## src/rtl/matrix_commutator_fsm.sv

```systemverilog
// rtl/matrix_commutator_fsm.sv - four-step current-sign commutation sequencer for one matrix-converter output leg
//
// Drives the forward/reverse gate pair of every input-phase bidirectional
// switch so that moving the load from one source phase to another never
// shorts two sources and never opens the inductive load path.
//
// Parameters:
//   NPH          number of input phases (>= 2)
//   STEP_CYCLES  clock cycles each intermediate step is held (>= 1)
//   SW           select width, derived from NPH (do not override)
//
// Ports:
//   clk          system clock, rising edge
//   rst          synchronous active-high reset
//   DesiredLoad  requested source phase, 0 = no request, 1..NPH = phase
//   CurrentSign  load current sign, 1 = source->load (forward device)
//   Sout         gate drives; phase p: forward Sout[2(NPH-p)+1],
//                reverse Sout[2(NPH-p)]; phase 1 is the MSB pair
//   busy         high while an intermediate step is being held
//   done         one-cycle pulse when a commutation completes
//   illegal      one-cycle pulse when a select > NPH is sampled in OFF/ON
//
// Optional feature macro: COMM_SIGN_FILTER_EN
//   defined   : CurrentSign is passed through a 2-flop synchronizer and
//               the synchronized value is latched at commutation start
//   undefined : the raw CurrentSign is latched

module matrix_commutator_fsm #(
    parameter int NPH         = 3,
    parameter int STEP_CYCLES = 4,
    parameter int SW          = $clog2(NPH + 1)
) (
    input  logic              clk,
    input  logic              rst,
    input  logic [SW-1:0]     DesiredLoad,
    input  logic              CurrentSign,
    output logic [2*NPH-1:0]  Sout,
    output logic              busy,
    output logic              done,
    output logic              illegal
);

    localparam int DW = (STEP_CYCLES > 1) ? $clog2(STEP_CYCLES) : 1;
    localparam logic [DW-1:0] DWELL_RELOAD = DW'(STEP_CYCLES - 1);

    localparam logic [2:0] ST_OFF   = 3'd0;
    localparam logic [2:0] ST_ON    = 3'd1;
    localparam logic [2:0] ST_STEP1 = 3'd2;
    localparam logic [2:0] ST_STEP2 = 3'd3;
    localparam logic [2:0] ST_STEP3 = 3'd4;

    logic [2:0]    state, n_state;
    logic [SW-1:0] cur, n_cur;
    logic [SW-1:0] tgt, n_tgt;
    logic          sgn, n_sgn;
    logic [DW-1:0] dwell, n_dwell;
    logic          n_done;
    logic          n_illegal;
    logic          n_busy;
    logic [2*NPH-1:0] n_sout;

    logic          sign_use;
    logic [31:0]   sel_wide;
    logic          sel_valid;
    logic          sel_over;

    // Sign source selection: optional metastability filter on the
    // asynchronous current-sign comparator output.
`ifdef COMM_SIGN_FILTER_EN
    logic sign_meta;
    logic sign_sync;

    always_ff @(posedge clk) begin
        if (rst) begin
            sign_meta <= 1'b0;
            sign_sync <= 1'b0;
        end else begin
            sign_meta <= CurrentSign;
            sign_sync <= sign_meta;
        end
    end

    assign sign_use = sign_sync;
`else
    assign sign_use = CurrentSign;
`endif

    // Compare in a wide domain so the range check stays meaningful even
    // when NPH fills the select width exactly.
    assign sel_wide  = 32'(DesiredLoad);
    assign sel_valid = (sel_wide != 32'd0) && (sel_wide <= 32'(NPH));
    assign sel_over  = (sel_wide > 32'(NPH));

    // One-hot mask of a single device of phase ph (forward or reverse).
    // Select 0 (no source) yields an empty mask.
    function automatic logic [2*NPH-1:0] dev_mask(input logic [SW-1:0] ph,
                                                  input logic fwd);
        logic [2*NPH-1:0] m;
        m = '0;
        for (int p = 1; p <= NPH; p++) begin
            if (ph == SW'(p)) begin
                m[2*(NPH-p) + (fwd ? 1 : 0)] = 1'b1;
            end
        end
        return m;
    endfunction

    // Gate pattern for a given state. Intermediate steps only ever use the
    // device that conducts in the latched current direction, so the load
    // path is never broken and opposite-direction devices of different
    // phases are never on together.
    function automatic logic [2*NPH-1:0] gate_pattern(input logic [2:0]    st,
                                                      input logic [SW-1:0] c,
                                                      input logic [SW-1:0] t,
                                                      input logic          s);
        logic [2*NPH-1:0] g;
        case (st)
            ST_ON:    g = dev_mask(c, 1'b1) | dev_mask(c, 1'b0);
            ST_STEP1: g = dev_mask(c, s);
            ST_STEP2: g = dev_mask(c, s) | dev_mask(t, s);
            ST_STEP3: g = dev_mask(t, s);
            default:  g = '0;
        endcase
        return g;
    endfunction

    always_comb begin
        n_state   = state;
        n_cur     = cur;
        n_tgt     = tgt;
        n_sgn     = sgn;
        n_dwell   = dwell;
        n_done    = 1'b0;
        n_illegal = 1'b0;

        case (state)
            ST_OFF: begin
                if (sel_valid) begin
                    n_state = ST_ON;
                    n_cur   = DesiredLoad;
                end else if (sel_over) begin
                    n_illegal = 1'b1;
                end
            end

            ST_ON: begin
                // Select 0 deliberately holds the present source: the
                // inductive load must never be opened by the modulator.
                if (sel_valid && (DesiredLoad != cur)) begin
                    n_state = ST_STEP1;
                    n_tgt   = DesiredLoad;
                    n_sgn   = sign_use;
                    n_dwell = DWELL_RELOAD;
                end else if (sel_over) begin
                    n_illegal = 1'b1;
                end
            end

            ST_STEP1: begin
                if (dwell == '0) begin
                    n_state = ST_STEP2;
                    n_dwell = DWELL_RELOAD;
                end else begin
                    n_dwell = dwell - DW'(1);
                end
            end

            ST_STEP2: begin
                if (dwell == '0) begin
                    n_state = ST_STEP3;
                    n_dwell = DWELL_RELOAD;
                end else begin
                    n_dwell = dwell - DW'(1);
                end
            end

            ST_STEP3: begin
                if (dwell == '0) begin
                    n_state = ST_ON;
                    n_cur   = tgt;
                    n_dwell = DWELL_RELOAD;
                    n_done  = 1'b1;
                end else begin
                    n_dwell = dwell - DW'(1);
                end
            end

            default: begin
                // Unreachable encodings recover to the safe all-off state.
                n_state = ST_OFF;
                n_cur   = '0;
                n_tgt   = '0;
                n_sgn   = 1'b0;
                n_dwell = '0;
            end
        endcase

        n_busy = (n_state == ST_STEP1) || (n_state == ST_STEP2) ||
                 (n_state == ST_STEP3);
        n_sout = gate_pattern(n_state, n_cur, n_tgt, n_sgn);
    end

    // Outputs are registered from next-state values so that they change on
    // the same edge as the state register.
    always_ff @(posedge clk) begin
        if (rst) begin
            state   <= ST_OFF;
            cur     <= '0;
            tgt     <= '0;
            sgn     <= 1'b0;
            dwell   <= '0;
            Sout    <= '0;
            busy    <= 1'b0;
            done    <= 1'b0;
            illegal <= 1'b0;
        end else begin
            state   <= n_state;
            cur     <= n_cur;
            tgt     <= n_tgt;
            sgn     <= n_sgn;
            dwell   <= n_dwell;
            Sout    <= n_sout;
            busy    <= n_busy;
            done    <= n_done;
            illegal <= n_illegal;
        end
    end

endmodule

```

## config.mk

```make
export PLATFORM = ihp-sg13g2
export DESIGN_NAME = matrix_commutator_fsm
export DESIGN_NICKNAME = d
export VERILOG_FILES = /design/src/rtl/matrix_commutator_fsm.sv
export SDC_FILE = /design/constraint.sdc
export NUM_CORES = 1
export LEC_CHECK = 0
export BUFFER_PORTS_ARGS = -buffer_cell sg13g2_buf_2
export CORE_MARGIN = 35
export CORE_UTILIZATION = 50
export DETAILED_ROUTE_END_ITERATION = 12
export PLACE_DENSITY = 0.71
export REMOVE_ABC_BUFFERS = 1
export SYNTH_ARGS = -nofsm -noshare
export SYNTH_HDL_FRONTEND = slang
export SYNTH_SLANG_ARGS = --single-unit
```

## constraint.sdc

```tcl
create_clock -name clk -period 2.65 [get_ports clk]
set_clock_uncertainty 0.05 [all_clocks]
set_input_delay 0.1325 -clock clk [delete_from_list [all_inputs] [get_ports clk]]
set_output_delay 0.1325 -clock clk [all_outputs]
set_load 0.01 [all_outputs]
```

==> results.md, run 1 <==
- Run status: finished, final reports clean
- Nets: 185
- Synthesized area: between 2000 and 2500 µm²
- RR Startpoint: state[1]
- Final estimated routing congestion in global placement: 0.4764
- Worst hold path class: in2reg
- Synth Instances: about 150
- Most frequent cells in the layout: dfrbpq_1 (18), tiehi (18), buf_2 (17), o21ai_1 (15), a21oi_1 (15)
- Max Slew Vio Count: 0
- RSZ-0062 raised after global routing: false
- Metal3 routed WL: 1781 µm
- Critical Path Start Type: flip-flop
- Vias per cell: 6.006
- Min Tclk post-route: 1680 ps
- Syn Area/Cell: 14.33 µm²
- Leakage power: 102.5 nW
- CP max FO: 8
- CTS tree: done
- CP required: approximately 2700 ps
- Final count of negative-setup-slack endpoints: 0
- Top-area cell type share of the netlist area: 0.4245
- Worst-skew pair later-pin latency: 200 ps
- CTS buffer count: 5
- Slew at the pin with the worst max-slew slack: 435.4 ps
- Netlist cell types: 30
- Max Cap Viol: 0
- Total Power: 760.5 µW
- Root Driver: buf_2
- CTS Hold Bufs: 0
- Worst Min Path Start: rst
- Fmax: about 600 MHz
- Post-CTS Setup Bufs: 0
- CTS clk-pin slew, worst paths: 60 ps
- Share of layout cells above drive strength 1: 0.1389
- Layout fillers: 232
- Number of routed nets with antenna violations: 0
- Slew headroom: 0.8264
- Placed Area: 2277 µm²
- Top Metal Used: Metal4
- Largest net degree at the start of global routing: 9
- Yosys top cell by area: dfrbpq_1
- VDD IR max: 0.002268 V
- FF-to-FF End: Sout[0]
- Final instance area: between 2000 and 2500 µm²
- TritonRoute pass-1 iters: 4
- Wire per inst: 23.05 µm
- Metal4 WL: 204 µm
- Max-fanout violation count: 0
- Crit path arrival time: between 1500 and 2000 ps
- Clk sinks: 18
- Initial antenna violation count: 0
- Pwr/cell area: 325.9 nW/µm²
- Row cnt: 16
- Worst hold path cell count: 2
- Flops & latches, synth: 18
- Largest cells by area after synthesis: dfrbpq_1 (42%), a21oi_1 (6.6%), o21ai_1 (6.6%)
- Drc violations: 0
- Die width: between 100 and 150 µm
- Clk buf depth: 2
- Setup tns final: 0 ps
- IO buf count: 12
- Post-synthesis sequential area ratio: 0.4245
- Global-route wire length before repair: 6624 µm
- Total track usage: 0.03278
- Routed wire length: 4149 µm
- Final worst setup slack: roughly 970 ps
- Initial Util: 0.5340
- Hold endpoint: tgt[0]
- Post-CTS Resized: 0
- Crit. End Element: flip-flop
- H-tree depth: 2
- Fin crit share: 0.6339
- I/O pins: 14
- Inst Count DP: 173
- Dpl ws: 1032 ps
- Worst R2R Path Depth: 7
- Yosys warns: 1
- Setup slack, reg-to-reg: 970 ps
- Final HPWL from detailed placement: 3232 µm
- Grt total ovfl: 0
- DR vias: approximately 1100
- Die height: 134.5 µm
- Diodes inserted: 0
- Non-filler cells, final: 180
- Area delta synth->final: 12.31%
- Metal2 WL: 2163 µm
- Final Hold Viols: 0
- Detailed Route Iter0 Violations: 131
- DIE AREA: around 18000 µm²
- Core Region: 3890 µm²
- Number of global-route vias before repair: 1052
- Tap cell count: 0
- Worst Setup Path Type: reg2reg
## area by class of cell
class,instances,area (µm²),share of cell area
multi-input cells,111,1069,0.4580
flip-flops and latches,18,881.8,0.3779
inverters,8,43.55,0.01866
clock buffers,5,45.36,0.01944
clock inverters,2,10.89,0.004666
tie cells,19,137.9,0.05910
repair buffers,17,145.2,0.06221
## logic make-up (layout without fill, tap and decap cells)
group / after synthesis / count (layout) / share of synthesized area
other cells: 2 / 19 / 0.006987
compound gates: 44 / 44 / 0.2183
flops: 18 / 18 / 0.4245
mux: 1 / 1 / 0.009607
buf+inv: 14 / 32 / 0.05415
simple gates: 66 / 66 / 0.2865
## synthesized netlist by cell type (all sizes together)
| cell type | n |
|---|---|
| dfrbpq | 18 |
| nor2 | 17 |
| a21oi | 16 |
| o21ai | 15 |
| nand2 | 13 |
| a21o | 8 |
| inv | 8 |
| nand2b | 8 |
| buf | 6 |
| or2 | 5 |
| nor2b | 4 |
| nor3 | 4 |
| nor4 | 4 |
| a221oi | 3 |
| and2 | 3 |
| nand3 | 3 |
| a22oi | 2 |
| and3 | 2 |
| or3 | 2 |
| mux2 | 1 |
| nand3b | 1 |
| tiehi | 1 |
| tielo | 1 |
## worst max-delay path by stage
stage,start,end,depth (start not counted)
floorplan,state[1],Sout[0],7
global placement,DesiredLoad[1],Sout[0],8
detailed placement,DesiredLoad[1],Sout[0],8
CTS,state[1],Sout[0],7
global route,cur[0],Sout[0],7
finish,state[1],Sout[0],7
## power breakdown
group / switching (mW) / internal (mW)
Sequential: 0.0249 / 0.422
Clock: 0.0638 / 0.0398
Combinational: 0.128 / 0.0819
## routing by layer
layer	vias to the layer above	track usage
Metal5	-	0
Metal2	487	0.08145
Metal3	34	0.05249
Metal1	560	-
Metal4	0	0.0002514
## worst max-delay path: stages (launching register included)
cell,delay (ps)
dfrbpq_1,250
buf_1,200
inv_1,140
and3_1,110
a221oi_1,390
inv_1,150
or3_1,180
a21oi_1,70
## per-stage QoR
step / util / hold WS (ps)
2_1_floorplan: - / 135.2
3_3_place_gp: 0.5854 / 250.2
3_5_place_dp: 0.5854 / 251.8
4_1_cts: 0.5998 / 29.80
5_1_grt: 0.5998 / 16.69
6_report: 0.5998 / 32.98
## flip-flops by register name, indices dropped and copies added (netlist names)
name	cells
Sout	6
busy	1
cur	2
done	1
dwell	2
sgn	1
state	3
tgt	2
(Power assumes the default switching activity.)
==> run 2, diff against run 1 <==
==> constraint.sdc (replaced) <==
create_clock -name clk -period 1.7 [get_ports clk]
set_clock_uncertainty 0.05 [all_clocks]
set_input_delay 0.085 -clock clk [delete_from_list [all_inputs] [get_ports clk]]
set_output_delay 0.085 -clock clk [all_outputs]
set_load 0.01 [all_outputs]
==> run 2 against run 1 <==
Net effect: routed wire length down 2.0%; sequential power up 56%; final area up 2.5%; clock power up 53%; largest cell class unchanged.
==> results.md, run 2 (synthesis gave the netlist of run 1 again) <==
- Wire per inst: 21.86 µm
- Crit. End Element: flip-flop
- Post-CTS Resized: 0
- Leakage power: 100.1 nW
- Reg with most FFs: Sout
- Combinational power share: 0.285
- Worst Min Path Start: DesiredLoad[0]
- Worst hold path cell count: 4
- Tap cell count: 0
- Worst-skew pair later-pin latency: 200 ps
- Clk sinks: 18
- Diodes inserted: 0
- IO buf count: 12
- Vias per cell: 5.801
- I/O pins: 14
- Most frequent cells in the layout: buf_2 (20), dfrbpq_1 (18), tiehi (18), o21ai_1 (15), a21oi_1 (15)
- Global-route wire length before repair: 6278 µm
- Final count of negative-setup-slack endpoints: 0
- Worst hold path class: in2reg
- DIE AREA: 18080 µm²
- Number of global-route vias before repair: approximately 1100
- Final estimated routing congestion in global placement: 0.4762
- Max Cap Viol: 0
- Area delta synth->final: 15.11%
- CTS buffer count: 5
- Net Sw Power: 337.0 µW
- H-tree depth: 2
- Final Hold Viols: 0
- Setup tns final: 0 ps
- Clk buf depth: 2
- FF-to-FF End: Sout[1]
- Critical Path Start Type: flip-flop
- RSZ-0062 raised after global routing: false
- Slew headroom: 0.8636
- Setup slack, reg-to-reg: 230 ps
- Min Tclk post-route: 1473 ps
- Detailed Route Iter0 Violations: 66
- CP required: 1720 ps
- Run status: finished, final reports clean
- Initial Util: 0.5340
- TritonRoute pass-1 iters: 4
- Max-fanout violation count: 0
- CP max FO: 6
- Layout fillers: 231
- Number of routed nets with antenna violations: 0
- Slew at the pin with the worst max-slew slack: 341.9 ps
- Hold endpoint: tgt[0]
- Grt total ovfl: 0
- Fmax: 678.7 MHz
- Row cnt: 16
- Drc violations: 0
- Final HPWL from detailed placement: 3113 µm
- Crit path arrival time: between 1000 and 1500 ps
- Initial antenna violation count: 0
- Root Driver: buf_2
- Biggest regs: Sout (6), state (3)
- CTS tree: done
- Die width: between 100 and 150 µm
- Max reg flops: 6
- CTS clk-pin slew, worst paths: 60 ps
- Largest net degree at the start of global routing: 9
- Share of layout cells above drive strength 1: 0.1505
- Internal cell power: ~860 µW
- Core Region: between 3000 and 4000 µm²
- Multi-input logic area: 1069 µm²
- Sequential power share: 0.582
- Switching part of the total: 0.2816
- Die height: about 130 µm
- Commonest non-fill, non-tap cell in the layout: buf_2
- Worst Setup Path Type: reg2reg
- Clk pwr share: 0.133
- Total track usage: 0.03133
- Total Power: 1.197 mW
- RR Startpoint: cur[0]
- DR vias: 1079
- Routed wire length: 4066 µm
- Pwr/cell area: between 500 and 600 nW/µm²
- Worst R2R Path Depth: 8
- Fin crit share: 0.8667
- Max Slew Vio Count: 0
- Nets: 191
- VDD IR max: 0.002214 V
- Register area: 881.8 µm²
[run 2: worst max-delay path, stage by stage (launching register included)]
cell,delay [ps]
dfrbpq_1,230
nand2b_1,80
a21oi_1,140
nor3_1,210
a221oi_1,120
buf_2,120
buf_1,80
nor4_1,180
a21o_1,120
[run 2: area by class of cell]
type / instances / area share
clock buffer: 5 / 0.01897
clock inverter: 2 / 0.004552
inverter: 8 / 0.01821
multi-input combinational: 111 / 0.4469
sequential: 18 / 0.3687
tie: 19 / 0.05766
timing repair buffer: 23 / 0.08498
[run 2: power groups by stage]
| stage | logic, mW | registers (mW) | clock network (mW) |
|---|---|---|---|
| 3_5_place_dp | 0.323 | 0.706 | 0 |
| 4_1_cts | 0.325 | 0.696 | 0.167 |
| 6_report | 0.341 | 0.697 | 0.159 |
| 3_3_place_gp | 0.320 | 0.704 | 0 |
| 5_1_grt | 0.376 | 0.701 | 0.183 |
| 2_1_floorplan | 0.217 | 0.708 | 0 |
[run 2: worst max-delay path by stage]
stage             start       to  slack (ps)  cells after the start
2_1_floorplan  state[1]  Sout[0]         350                      7
3_3_place_gp   state[1]  Sout[0]         110                      7
3_5_place_dp     cur[0]  Sout[0]         140                      7
4_1_cts          cur[0]  Sout[0]         110                      7
5_1_grt        state[2]  Sout[2]         100                      7
6_report         cur[0]  Sout[1]         230                      8
[run 2: routing by layer]
metal | share of wire | wire (µm) | vias to the layer above | GRT usage
Metal1 | - | - | 573 | -
Metal2 | 0.51 | 2089 | 479 | 0.07944
Metal3 | 0.44 | 1795 | 27 | 0.04912
Metal4 | 0.045 | 181 | 0 | 0
Metal5 | 0 | 0 | - | 0
[run 2: through the flow]
stage                     cell area, µm²  hold WS [ps]  setup WS, ps  instances    util
after CTS                           2344       0.06897         110.4        181  0.6026
after floorplan                     2132         87.72         350.0        156       -
final                               2391         152.7         226.5        186  0.6147
after global placement              2288         212.2         109.9        174  0.5882
after detailed placement            2288         221.0         141.1        174  0.5882
after global routing                2391         157.8         104.2        186  0.6147
[run 2: repair_timing]
action,CTS,global route
setup buffers,0,4
endpoints found under the hold margin,0,3
endpoints found under the setup margin,0,1
hold buffers,0,1
